`config.mk`:
```
export PLATFORM = ihp-sg13g2
export DESIGN_NAME = hawkes_step_ctrl
export DESIGN_NICKNAME = d
export VERILOG_FILES = /design/src/rtl/hawkes_step_ctrl.sv
export SDC_FILE = /design/constraint.sdc
export NUM_CORES = 1
export LEC_CHECK = 0
export ABC_AREA = 1
export BUFFER_PORTS_ARGS = -buffer_cell sg13g2_buf_4
export CELL_PAD_IN_SITES_DETAIL_PLACEMENT = 1
export CELL_PAD_IN_SITES_GLOBAL_PLACEMENT = 2
export CORE_MARGIN = 22
export CORE_UTILIZATION = 29
export CTS_CLUSTER_DIAMETER = 40
export CTS_CLUSTER_SIZE = 6
export DETAILED_ROUTE_END_ITERATION = 12
export GPL_ROUTABILITY_DRIVEN = 0
export HOLD_SLACK_MARGIN = 0.15
export PLACE_DENSITY = 0.8
export SETUP_SLACK_MARGIN = 0.3
export SYNTH_ARGS = -nofsm -noshare
export SYNTH_HDL_FRONTEND = slang
export SYNTH_SLANG_ARGS = --single-unit
```
`constraint.sdc`:
```
create_clock -name clk -period 1.9 [get_ports clk]
set_input_delay 0.095 -clock clk [delete_from_list [all_inputs] [get_ports clk]]
set_output_delay 0.095 -clock clk [all_outputs]
set_load 0.02 [all_outputs]
```
`src/rtl/hawkes_step_ctrl.sv`:
```
// Step sequencer for the Hawkes state calculator: launches cfg_steps updates,
// folds each returned state back in, and accumulates intensity statistics.
module hawkes_step_ctrl #(
  parameter int unsigned TIMEOUT = 255,
  parameter int unsigned XW      = 9
) (
  input  logic             clk,
  input  logic             rst_n,
  input  logic             go,
  input  logic             abort,
  input  logic [7:0]       cfg_steps,
  input  logic [7:0]       cfg_s,
  input  logic [1:0]       cfg_k,
  input  logic [16*XW-1:0] x_init,
  input  logic             st_done,
  input  logic [8:0]       st_lambda,
  input  logic [16*XW-1:0] st_x,
  output logic             st_start,
  output logic [7:0]       st_s,
  output logic [1:0]       st_k,
  output logic [16*XW-1:0] st_xin,
  output logic             busy,
  output logic             done,
  output logic             err,
  output logic [7:0]       step_cnt,
  output logic [15:0]      lambda_acc,
  output logic [8:0]       lambda_max
);

  localparam int unsigned SW = 16 * XW;
  localparam int unsigned WW = (TIMEOUT < 2) ? 1 : $clog2(TIMEOUT + 1);
  localparam logic [WW-1:0] TLAST = WW'(TIMEOUT - 1);

  typedef enum logic [2:0] {S_IDLE, S_LAUNCH, S_WAIT, S_LATCH, S_FIN} state_t;

  state_t        state, nxt;
  logic [7:0]    steps_q, steps_d;
  logic [WW-1:0] wcnt_q, wcnt_d;
  logic          st_start_d, busy_d, done_d, err_d;
  logic [7:0]    st_s_d, step_cnt_d;
  logic [1:0]    st_k_d;
  logic [SW-1:0] st_xin_d;
  logic [15:0]   lambda_acc_d;
  logic [8:0]    lambda_max_d;
  logic [16:0]   acc_sum;

  // Next-state and next-output logic
  always_comb begin
    nxt          = state;
    steps_d      = steps_q;
    wcnt_d       = wcnt_q;
    st_s_d       = st_s;
    st_k_d       = st_k;
    st_xin_d     = st_xin;
    err_d        = err;
    step_cnt_d   = step_cnt;
    lambda_acc_d = lambda_acc;
    lambda_max_d = lambda_max;
    done_d       = 1'b0;
    acc_sum      = 17'(lambda_acc) + 17'(st_lambda);

    case (state)
      S_IDLE: begin
        if (go) begin
          steps_d      = cfg_steps;
          st_s_d       = cfg_s;
          st_k_d       = cfg_k;
          st_xin_d     = x_init;
          err_d        = 1'b0;
          step_cnt_d   = '0;
          lambda_acc_d = '0;
          lambda_max_d = '0;
          nxt          = (cfg_steps == 8'd0) ? S_FIN : S_LAUNCH;
        end
      end
      S_LAUNCH: begin
        wcnt_d = '0;
        nxt    = S_WAIT;
      end
      S_WAIT: begin
        // wcnt_q == 0 marks the first WAIT cycle, where a stale done is ignored
        wcnt_d = wcnt_q + WW'(1);
        if (st_done && (wcnt_q != '0)) begin
          nxt = S_LATCH;
        end else if (wcnt_q >= TLAST) begin
          err_d = 1'b1;
          nxt   = S_FIN;
        end
      end
      S_LATCH: begin
        st_xin_d     = st_x;
        lambda_acc_d = acc_sum[16] ? 16'hFFFF : acc_sum[15:0];
        lambda_max_d = (st_lambda > lambda_max) ? st_lambda : lambda_max;
        step_cnt_d   = step_cnt + 8'd1;
        nxt          = (step_cnt_d == steps_q) ? S_FIN : S_LAUNCH;
      end
      S_FIN: begin
        done_d = 1'b1;
        nxt    = S_IDLE;
      end
      default: nxt = S_IDLE;
    endcase

    // Cancel wins over everything and freezes the partial results
    if (abort && (state != S_IDLE)) begin
      nxt          = S_IDLE;
      wcnt_d       = wcnt_q;
      st_xin_d     = st_xin;
      err_d        = err;
      step_cnt_d   = step_cnt;
      lambda_acc_d = lambda_acc;
      lambda_max_d = lambda_max;
      done_d       = 1'b0;
    end

    st_start_d = (nxt == S_LAUNCH);
    busy_d     = (nxt != S_IDLE);
  end

  // State and output registers
  always_ff @(posedge clk or negedge rst_n) begin
    if (!rst_n) begin
      state      <= S_IDLE;
      steps_q    <= '0;
      wcnt_q     <= '0;
      st_start   <= 1'b0;
      st_s       <= '0;
      st_k       <= '0;
      st_xin     <= '0;
      busy       <= 1'b0;
      done       <= 1'b0;
      err        <= 1'b0;
      step_cnt   <= '0;
      lambda_acc <= '0;
      lambda_max <= '0;
    end else begin
      state      <= nxt;
      steps_q    <= steps_d;
      wcnt_q     <= wcnt_d;
      st_start   <= st_start_d;
      st_s       <= st_s_d;
      st_k       <= st_k_d;
      st_xin     <= st_xin_d;
      busy       <= busy_d;
      done       <= done_d;
      err        <= err_d;
      step_cnt   <= step_cnt_d;
      lambda_acc <= lambda_acc_d;
      lambda_max <= lambda_max_d;
    end
  end

endmodule

```
Word-level counts from Yosys, hierarchy flattened
Index checks and enable logic that the tools add are counted.
Widths: inputs -> output; s select.

operators by class
  $add $sub $neg = 3
  $mul = 0
  divide/modulo/power cells = 0
  magnitude comparators = 2
  equality and inequality tests = 10
  shift operators = 0
  multiplexer cells = 24
  bitwise gates (word level) = 1
  reduce and logical (&&, ||, !) cells = 15

operator list
  kind                 number
  $pmux 144 s2         1
  $mux 144             1
  $mux 16              2
  $pmux 16 s2          1
  $pmux 8 s2           2
  $mux 3               6
  $mux 9               2
  $pmux 9 s2           1
  $add 16x9->17        1
  $add 8x1->8 const B  2
  $pmux 3 s4           1
  $gt 9x9->1           1
  $eq 8x8->1           1
  $ge 8x8->1 const B   1
  $logic_not 8->1      1
  $mux 8               1
  $ne 2x2->1 const B   4
  $reduce_bool 8->1    1
  $eq 3x1->1 const B   2
  $eq 3x2->1 const B   2
  $reduce_bool 2->1    3
  $reduce_bool 3->1    2
  $mux 1               5
  $reduce_and 5->1     1
  other kinds (8)      10

word-level totals
  bits in registers = 210
  latch bits = 0
  bits in writable memories = 0
  memory bits (read-only) = 0
  word-level logic and storage cells = 68
  memories = 0

Longest topological paths before layout
Gate-level depths: netlist of run 1.

  depth after elaboration = 6
  gate-level depth with buffers = 17
  depth with buffers taken out = 16

Least setup slack after synthesis of run 1
OpenSTA, ideal clock, no wires.

  kind = register to register
  start = reg lambda_acc[0]
  end = reg lambda_acc[11]
  library setup time = 117 ps
  arrival time = 1,489 ps
  required time = 1,783 ps
  path slack = 294 ps
  cell stages (with the launch flop) = 18
  cell sequence = dfrbpq_1 nand2_2 o21ai_1 nand2_2 nand2_2 nand2_2 nand3_1 nand3_1 nand2_2 nand3_1 nand2_2 nand3_1 nor2_2 nand2_2 buf_8 nand2_2 nand2_2 nand2_2

on the way
  cells in the longest elaborated chain, start to end = 3

RTL lines
  item                    RTL line  RTL
  start, declared         26        output logic [15:0] lambda_acc,
  start signal, assigned  148       lambda_acc <= lambda_acc_d;
  $add 16x9->17           60        acc_sum = 17'(lambda_acc) + 17'(st_lambda);
  $mux 16                 92        lambda_acc_d = acc_sum[16] ? 16'hFFFF : acc_sum[15:0];
  $pmux 16 s2             62        case (state)

Every way passes these cells.
A chain may end at the register's enable or synchronous reset.

Worst setup path in the final report of run 1
  start = in st_lambda[0]
  end = reg lambda_acc[11]

on the way
  cells in the longest elaborated chain, start to end = 3

RTL lines
  item             RTL line  RTL
  start, declared  16        input logic [8:0] st_lambda,
  $add 16x9->17    60
  $mux 16          92
  $pmux 16 s2      62

Every way passes these cells.

==> impl_metrics.yaml, run 1 <==
worst_hold_path:
  hold_path.startpoint: "abort"
  whs_path_depth: 5
  hold_end: "st_xin[40]"
  min_path_type: "input pin to flip-flop"
place:
  numPortBuffers: 510
  placed_area_um2: 26480
  dp_hpwl_mm: 55.30
  place_ws_ps: 72.94
sta:
  slew_viol_final: 0
  post-route-period-util_pct: 85.02
  fanout_violations: 0
  tightest_slew_ps: 356.9
  holdWs_ps: 162.2
  period_needed_ps: 1615
  rsz0062_at_grt: "yes"
  maxSlewHeadroom_pct: 85.77
  setup_violations: 0
  finalClockSkew_ps: 7.644
  tns_ps: 0
  fin_ws_ps: 284.5
  hold_viol: 0
  clock.fmax_ghz: 0.6190
synthesis:
  synth_fp_nets: 1533
  synth_seq_cells: 210
  yosys.cell_types.count: 24
  yosys_warnings: 1
  synth_cells: 1213
  seq_area_frac_synth_pct: 55.39
  syn_avg_cell_area_um2: 15.31
  synth_area_um2: 18570
setup_path:
  startpoint: "st_lambda[0]"
  r2r_end: "lambda_acc[11]"
  crit_family: "simple AND/OR/NAND/NOR gates"
  crit_required_ps: 2110
  cpMostUsedCell: "nand2_2"
  worst-path-max-fanout: 8
  worst-path-buf-inv: 3
  worstReg2RegStart: "lambda_acc[0]"
  crit_chain: "dlygate4sd3_1 > buf_4 > nand2_2 > o21ai_1 > nand2_2 > nand2_2 > nand2_2 > nand3_1 > nand3_1 > nand2_2 > nand3_1 > nand2_2 > nand3_1 > nor2_2 > nand2_2 > buf_8 > nand2_2 > nand2_2 > nand2_2"
  arrival_ps: 1820
  critPathLaunchType: "input pin"
  worstSetupPathType: "input pin to flip-flop"
  reg2regPathDepth: 17
  max_stage_delay_ps: 350
  end_kind: "flip-flop"
  r2r_slack_ps: 300
  slowest_stage: "dlygate4sd3_1"
routing:
  drc: 0
  vias: 12210
  wl_mm: 79.74
  dr.pass1.iters: 4
  first_iter_violations: 611
  wl_per_cell_um: 35.52
  drt-vias-per-instance: 5.437
  dr_wl_metal3_mm: 36.57
  antenna_left: 0
  wl_metal4_mm: 2.051
  wl_metal2_mm: 41.12
finish:
  regArea_um2: 10300
  synthToLayoutAreaGrowth_pct: 89.96
  finalInstanceArea_um2: 35280
  fin_nets: 2525
  multi_input_area_um2: 7472
  drive_above_1_share_pct: 31.51
  fillers: 4034
global_routing:
  antenna_found_initial: 1
  overflow: 0
  grt.total_usage_pct: 11.62
  grt_pass1_wl_mm: 114.8
  grt_pass1_vias: 13650
  grt_max_degree: 9
power_and_ir_drop:
  p_per_area_nw_per_um2: 666.7
  finalPower_mw: 23.52
  leakagePower_nw: 1918
  ir_worst_vdd_mv: 12.14
clock_tree:
  htree_levels: 3
  clock_path_buffers: 3
  clk_latency_ps: 330
  path_clk_slew_ps: 20
  numCtsBuffers: 64
  cts.sink_count: 210
  cts_tree: "built"
  cts-root-buf: "buf_8"
die:
  die_w_um: 297.1
  io_pins: 511
  fp.dieArea_um2: 88250
  taps: 0
  rows: 66
  core_area_um2: 63110
  start_util_pct: 29.43
  die_y_um: 297.1
run:
  cap_violations: 0
outcome:
  status: "complete, no violations"
-- tightest hold or removal path, delay by kind of cell --
family | cells | cell delay [ps]
buffers and inverters | 2 | 180
and+or+nand+nor | 3 | 160
-- synth_stat cells --
library cell / count / share of area, %
a21oi_1: 16 / 0.78
nand2b_1: 47 / 2.3
and3_1: 1 / 0.068
nand3_1: 117 / 5.7
o21ai_1: 111 / 5.4
mux2_1: 10 / 0.98
a22oi_1: 4 / 0.23
dfrbpq_1: 210 / 55
a21o_1: 2 / 0.14
inv_1: 63 / 1.8
xor2_1: 13 / 1.0
buf_1: 60 / 2.3
nor4_1: 4 / 0.23
nor2b_1: 5 / 0.24
nor3_1: 8 / 0.39
nor2_1: 31 / 1.2
xnor2_1: 13 / 1.0
nand2_1: 448 / 18
nor2_2: 2 / 0.12
buf_8: 3 / 0.38
nand2_2: 37 / 2.2
buf_4: 1 / 0.078
nand3b_1: 1 / 0.068
nand4_1: 6 / 0.35
-- metal layers --
metal	vias up	track usage (%)	share of wire (%)
Metal5	-	0	0
Metal4	0	0.5389	2.6
Metal3	225	19.11	46
Metal2	5887	27.75	52
Metal1	6095	-	-
-- state kept, by name (all words and copies together), names as in the netlist --
name / flops
state: 3
err: 1
st_s: 8
done: 1
step_cnt: 8
st_xin: 144
st_start: 1
steps_q: 8
st_k: 2
lambda_acc: 16
wcnt_q: 8
lambda_max: 9
busy: 1
-- how the worst max path moves through the flow --
stage / cells after the start / to
after floorplan: 12 / busy
after global placement: 12 / lambda_max[5]
after detailed placement: 12 / lambda_max[1]
after CTS: 12 / lambda_max[6]
after global routing: 17 / lambda_acc[11]
final: 19 / lambda_acc[11]
-- cells in the final DEF, fill, tap and decap left out, types with 46 or more instances in the layout --
| cell | count |
|---|---|
| nand3_1 | 117 |
| dfrbpq_1 | 205 |
| buf_1 | 111 |
| nand2_1 | 439 |
| dlygate4sd3_1 | 321 |
| o21ai_1 | 111 |
| nand2_2 | 46 |
| nand2b_1 | 47 |
| buf_4 | 522 |
| inv_1 | 76 |
| buf_16 | 56 |
-- layout make-up --
type / instances / share of cell area (%)
repair buffers: 990 / 39.70
inverters: 63 / 0.9720
clock buffers: 76 / 8.398
diodes: 1 / 0.01543
clock inverters: 29 / 0.5503
multi-input cells: 876 / 21.18
flip-flops and latches: 210 / 29.19
-- power breakdown --
part           switching [mW]  internal [mW]
Sequential              0.785           8.52
Combinational            3.83           3.43
Clock                    1.97           4.98
-- through the flow --
| step | std cells | util (%) |
|---|---|---|
| floorplan | 1213 | - |
| global placement | 1795 | 41.96 |
| detailed placement | 1795 | 41.96 |
| CTS | 2231 | 55.44 |
| global route | 2245 | 55.90 |
| finish | 2245 | 55.90 |
-- kinds of logic (layout without fill, tap and decap cells) --
family,Yosys count,count (layout),synth area share [%]
and+or+nand+nor,707,707,30.37
muxes,10,10,0.9770
AOI/OAI and AO/OA,133,133,6.574
buffers and inverters,127,1158,4.650
DFF,210,210,55.39
xor gates and xnor gates,26,26,2.032
other,0,1,0
-- what timing repair did --
item,in CTS,in global routing
resized for setup,8,62
setup endpoints to repair,136,130
hold buffers,322,1
pin swaps,7,15
cloned,0,0
setup buffers,9,13
hold endpoints to repair,190,1
(Power assumes the default switching activity.)
==> run 2, diff against run 1 <==
--- a/config.mk
+++ b/config.mk
@@ -17,6 +17,7 @@
 export GPL_ROUTABILITY_DRIVEN = 0
 export HOLD_SLACK_MARGIN = 0.15
 export PLACE_DENSITY = 0.8
+export RECOVER_POWER = 50
 export SETUP_SLACK_MARGIN = 0.3
 export SYNTH_ARGS = -nofsm -noshare
 export SYNTH_HDL_FRONTEND = slang
==> run 2 against run 1 <==
Net effect:
- setup slack worse by 9.2 ps
- clock skew about the same
- largest cell class unchanged
- die area unchanged
- critical path depth stayed put
==> impl_metrics.yaml, run 2 (same netlist as run 1, synthesis figures left out) <==
global_routing:
  grt_pass1_vias: 13650
  antenna_found_initial: 1
  grt_pass1_wl_mm: 114.8
  grt.total_usage_pct: 11.62
  overflow: 0
  grt_max_degree: 9
die:
  die_y_um: 297.1
  rows: 66
  die_w_um: 297.1
  taps: 0
  io_pins: 511
  start_util_pct: 29.43
  fp.dieArea_um2: 88250
  core_area_um2: 63110
setup_path:
  worstSetupPathType: "input pin to flip-flop"
  worst-path-buf-inv: 3
  critPathLaunchType: "input pin"
  worst-path-max-fanout: 8
  arrival_ps: 1830
  end_kind: "flip-flop"
  crit_chain: "dlygate4sd3_1 > buf_4 > nand2_2 > o21ai_1 > nand2_2 > nand2_2 > nand2_2 > nand3_1 > nand3_1 > nand2_2 > nand3_1 > nand2_2 > nand3_1 > nor2_2 > nand2_2 > buf_8 > nand2_2 > nand2_2 > nand2_2"
  slowest_stage: "dlygate4sd3_1"
  reg2regPathDepth: 17
  worstReg2RegStart: "lambda_acc[0]"
  crit_family: "simple AND/OR/NAND/NOR gates"
  max_stage_delay_ps: 350
  cp.depth: 19
  crit_required_ps: 2110
  cpMostUsedCell: "nand2_2"
  startpoint: "st_lambda[0]"
outcome:
  status: "complete, no violations"
finish:
  reg_top3: "st_xin x144, lambda_acc x16, lambda_max x9"
  regMostFlops: "st_xin"
  fin_nets: 2525
  final_util_pct: 53.67
  drive_above_1_share_pct: 22.77
  synthToLayoutAreaGrowth_pct: 82.39
  final_cell_mix: "nand2_1 (439), buf_4 (329), dlygate4sd3_1 (321)"
  largest_register_ffs: 144
  fillers: 4168
  final_common_cell: "nand2_1"
worst_hold_path:
  hold_path.startpoint: "abort"
  whs_path_depth: 5
  min_path_type: "input pin to flip-flop"
routing:
  first_iter_violations: 596
  dr.pass1.iters: 4
  wl_per_cell_um: 35.61
  drc: 0
  drt-vias-per-instance: 5.447
  vias: 12230
  antenna_left: 0
  wl_mm: 79.95
sta:
  clock.fmax_ghz: 0.6155
  post-route-period-util_pct: 85.51
  fanout_violations: 0
  tns_ps: 0
  setup_violations: 0
  rsz0062_at_grt: "yes"
  period_needed_ps: 1625
  holdWs_ps: 164.8
  finalClockSkew_ps: 7.442
  maxSlewHeadroom_pct: 85.63
  tightest_slew_ps: 360.4
  hold_viol: 0
  slew_viol_final: 0
place:
  dp_hpwl_mm: 55.30
  numPortBuffers: 510
power_and_ir_drop:
  switching_share_pct: 29.06
  p_sw_mw: 6.522
  ir_worst_vdd_mv: 13.41
  power.internal_mw: 15.92
  leakagePower_nw: 1957
  p_per_area_nw_per_um2: 662.4
  p_clk_share_pct: 31.0
  seqPwrFrac_pct: 41.1
  comb_power_share_pct: 27.9
run:
  cap_violations: 0
clock_tree:
  cts.sink_count: 210
  clock_path_buffers: 3
  cts-root-buf: "buf_8"
  clk_latency_ps: 330
  numCtsBuffers: 64
  htree_levels: 3
  path_clk_slew_ps: 20
  cts_tree: "built"
-- run 2: final timing paths --
kind	to	slack [ps]
max	lambda_acc[11]	280
min	st_xin[40]	160
max reg2reg	lambda_acc[11]	290
min reg2reg	st_xin[47]	290
max in group asynchronous	st_xin[7]	490
min in group asynchronous	st_xin[100]	550
-- run 2: layer usage --
layer   global-route usage [%]  wire (um)  vias to the layer above
Metal5                       0         62                        -
Metal4                  0.5389       1806                        4
Metal3                   19.11      36610                      202
Metal2                   27.75      41470                     5922
Metal1                       -          -                     6100
-- run 2: area by class of cell --
| cell class | instances | area (um2) | area share [%] |
|---|---|---|---|
| multi-input combinational | 876 | 7472 | 22.06 |
| timing repair buffer | 990 | 12600 | 37.20 |
| sequential | 210 | 10290 | 30.39 |
| antenna | 1 | 5.443 | 0.01607 |
| clock inverter | 29 | 194.1 | 0.5731 |
| clock buffer | 76 | 2963 | 8.747 |
| inverter | 63 | 342.9 | 1.012 |
-- run 2: through the flow --
| step | std cells | worst slack (ps) | area, um2 | power, mW |
|---|---|---|---|---|
| 2_1_floorplan | 1213 | 339.8 | 18570 | 11.92 |
| 3_3_place_gp | 1795 | 121.7 | 26480 | 15.48 |
| 3_5_place_dp | 1795 | 72.94 | 26480 | 15.61 |
| 4_1_cts | 2231 | 300.0 | 34990 | 23.17 |
| 5_1_grt | 2245 | 125.9 | 33870 | 23.37 |
| 6_report | 2245 | 275.4 | 33870 | 22.44 |
-- run 2: tightest hold or removal path: stages --
cell and delay (ps):
buf_4 70, nor2_1 50, buf_4 110, nand2_1 40
nand3_1 70
-- run 2: timing repair --
item / CTS / global route
setup buffers: 9 / 13
endpoints found under the hold margin: 190 / 1
resized for setup: 8 / 62
pin swaps: 7 / 15
hold buffers: 322 / 1
cloned: 0 / 0
endpoints found under the setup margin: 136 / 130
-- run 2: power by group through the flow --
stage	clock network [mW]	logic, mW	registers [mW]
final	6.96	6.27	9.21
after global routing	7.21	6.81	9.35
after CTS	6.96	6.97	9.24
after detailed placement	0	6.36	9.26
after global placement	0	6.29	9.19
after floorplan	0	1.92	10.0
==> run 3, diff against run 2 <==
--- a/config.mk
+++ b/config.mk
@@ -16,7 +16,7 @@
 export DETAILED_ROUTE_END_ITERATION = 12
 export GPL_ROUTABILITY_DRIVEN = 0
 export HOLD_SLACK_MARGIN = 0.15
-export PLACE_DENSITY = 0.8
+export PLACE_DENSITY = 0.81
 export RECOVER_POWER = 50
 export SETUP_SLACK_MARGIN = 0.3
 export SYNTH_ARGS = -nofsm -noshare
==> run 3 against run 2 <==
Net effect:
- clock skew rose by 2.5 ps
- sequential share of layout area about the same
- die area did not move
- largest cell class unchanged
==> impl_metrics.yaml, run 3 (same netlist as run 1, synthesis figures left out) <==
finish:
  reg_top3: "st_xin x144, lambda_acc x16, lambda_max x9"
  regMostFlops: "st_xin"
  synthToLayoutAreaGrowth_pct: 82.29
  final_cell_mix: "nand2_1 (442), buf_4 (322), dlygate4sd3_1 (320), buf_1 (320), dfrbpq_1 (206)"
  fin_nets: 2522
  finalInstanceArea_um2: 33850
  final_common_cell: "nand2_1"
  drive_above_1_share_pct: 22.15
  largest_register_ffs: 144
  diodes: 0
place:
  numPortBuffers: 510
  dp_hpwl_mm: 54.98
  placed_area_um2: 26560
die:
  die_w_um: 297.1
  fp.dieArea_um2: 88250
  core_area_um2: 63110
  taps: 0
  die_y_um: 297.1
  rows: 66
  start_util_pct: 29.43
  io_pins: 511
clock_tree:
  numCtsBuffers: 62
  clock_path_buffers: 3
  cts.sink_count: 210
  path_clk_slew_ps: 20
  htree_levels: 3
  cts-root-buf: "buf_8"
  clk_latency_ps: 330
  cts_tree: "built"
sta:
  finalClockSkew_ps: 9.961
  tightest_slew_ps: 323.4
  hold_viol: 0
  maxSlewHeadroom_pct: 87.10
  fanout_violations: 0
  post-route-period-util_pct: 83.46
  slew_viol_final: 0
  period_needed_ps: 1586
  rsz0062_at_grt: "yes"
  setup_violations: 0
  tns_ps: 0
  clock.fmax_ghz: 0.6306
global_routing:
  grt_pass1_vias: 13570
  overflow: 0
  grt.total_usage_pct: 11.81
  grt_max_degree: 9
  grt_pass1_wl_mm: 116.4
  antenna_found_initial: 0
worst_hold_path:
  min_path_type: "input pin to flip-flop"
setup_path:
  end_kind: "flip-flop"
  critPathLaunchType: "flip-flop"
  worst-path-max-fanout: 5
  worstSetupPathType: "flip-flop to flip-flop"
  crit_required_ps: 2110
  arrival_ps: 1790
outcome:
  status: "complete, no violations"
routing:
  drc: 0
  dr.pass1.iters: 5
  wl_metal2_mm: 41.84
  wl_mm: 81.38
  wl_metal4_mm: 2.402
  dr_wl_metal3_mm: 37.12
  wl_per_cell_um: 36.27
  antenna_left: 0
  first_iter_violations: 818
  drt-vias-per-instance: 5.569
  vias: 12500
power_and_ir_drop:
  p_per_area_nw_per_um2: 665.6
  finalPower_mw: 22.53
  ir_worst_vdd_mv: 13.48
  leakagePower_nw: 1947
run:
  cap_violations: 0
run 3: cell count changes in the layout (fill, tap and decap cells not counted), sizes merged:
| cell | change |
|---|---|
| buf | +3 |
| antennanp | -1 |
| dlygate4sd2 | -1 |
| dlygate4sd3 | -1 |
| inv | -1 |
run 3: worst paths after layout:
kind                          startpoint       endpoint  slack, ps  depth (start not counted)
setup / recovery           lambda_acc[0]  lambda_acc[4]        310                         17
hold / removal              st_lambda[3]  lambda_acc[3]        220                          6
setup reg to reg           lambda_acc[0]  lambda_acc[4]        310                         17
hold reg to reg                 state[0]           done        280                          1
max in group asynchronous          rst_n     st_xin[49]        520                          6
min in group asynchronous          rst_n        st_k[0]        510                          2
run 3: cell type report:
cell class                      count  area [um2]
Sequential cell                   210       10290
Fill cell                        4197       29250
Clock inverter                     28       203.2
Inverter                           63       344.7
Multi-Input combinational cell    876        7457
Clock buffer                       78        3059
Timing Repair Buffer              989       12500
run 3: layer usage:
| metal | GRT usage [%] | share of wire (%) | up-vias |
|---|---|---|---|
| Metal1 | - | - | 6094 |
| Metal3 | 19.21 | 46 | 304 |
| Metal5 | 0 | 0.023 | - |
| Metal2 | 28.59 | 51 | 6094 |
| Metal4 | 0.4321 | 3.0 | 4 |
run 3: critical path: stages, from the launching register on:
cell and delay [ps]:
dfrbpq_2 190, nand2_2 50, o21ai_1 150, nand2_2 70, nand2_2 40, nand2_2 50, nand3_1 60, nand3_1 140
nand2_2 60, nand3_1 90, nand2_2 50, nand3_1 120, nor2_2 90, nand2_2 90, buf_8 100, nand2_2 30
nand2_2 50, nand2_2 40
run 3: per-stage QoR:
| stage | worst slack [ps] | cells | hold WS [ps] | utilization [%] |
|---|---|---|---|---|
| finish | 314.3 | 2244 | 221.9 | 53.65 |
| floorplan | 339.8 | 1213 | 155.1 | - |
| global placement | 166.6 | 1802 | 259.9 | 42.08 |
| detailed placement | 90.07 | 1802 | 261.3 | 42.08 |
| global route | 173.1 | 2244 | 223.7 | 53.65 |
| CTS | 294.7 | 2240 | 178.8 | 55.74 |
run 3: timing repair:
| action | in CTS | in global routing |
|---|---|---|
| setup endpoints to repair | 60 | 126 |
| resized for setup | 11 | 30 |
| setup buffers | 12 | 4 |
| hold buffers | 320 | 0 |
| hold endpoints to repair | 190 | 0 |
| pin swaps | 8 | 9 |
run 3: report_power, final:
part | internal, mW | total [mW] | switching, mW
combinational | 2.27 | 6.14 | 3.87
sequential | 8.51 | 9.21 | 0.699
clock | 5.16 | 7.18 | 2.02
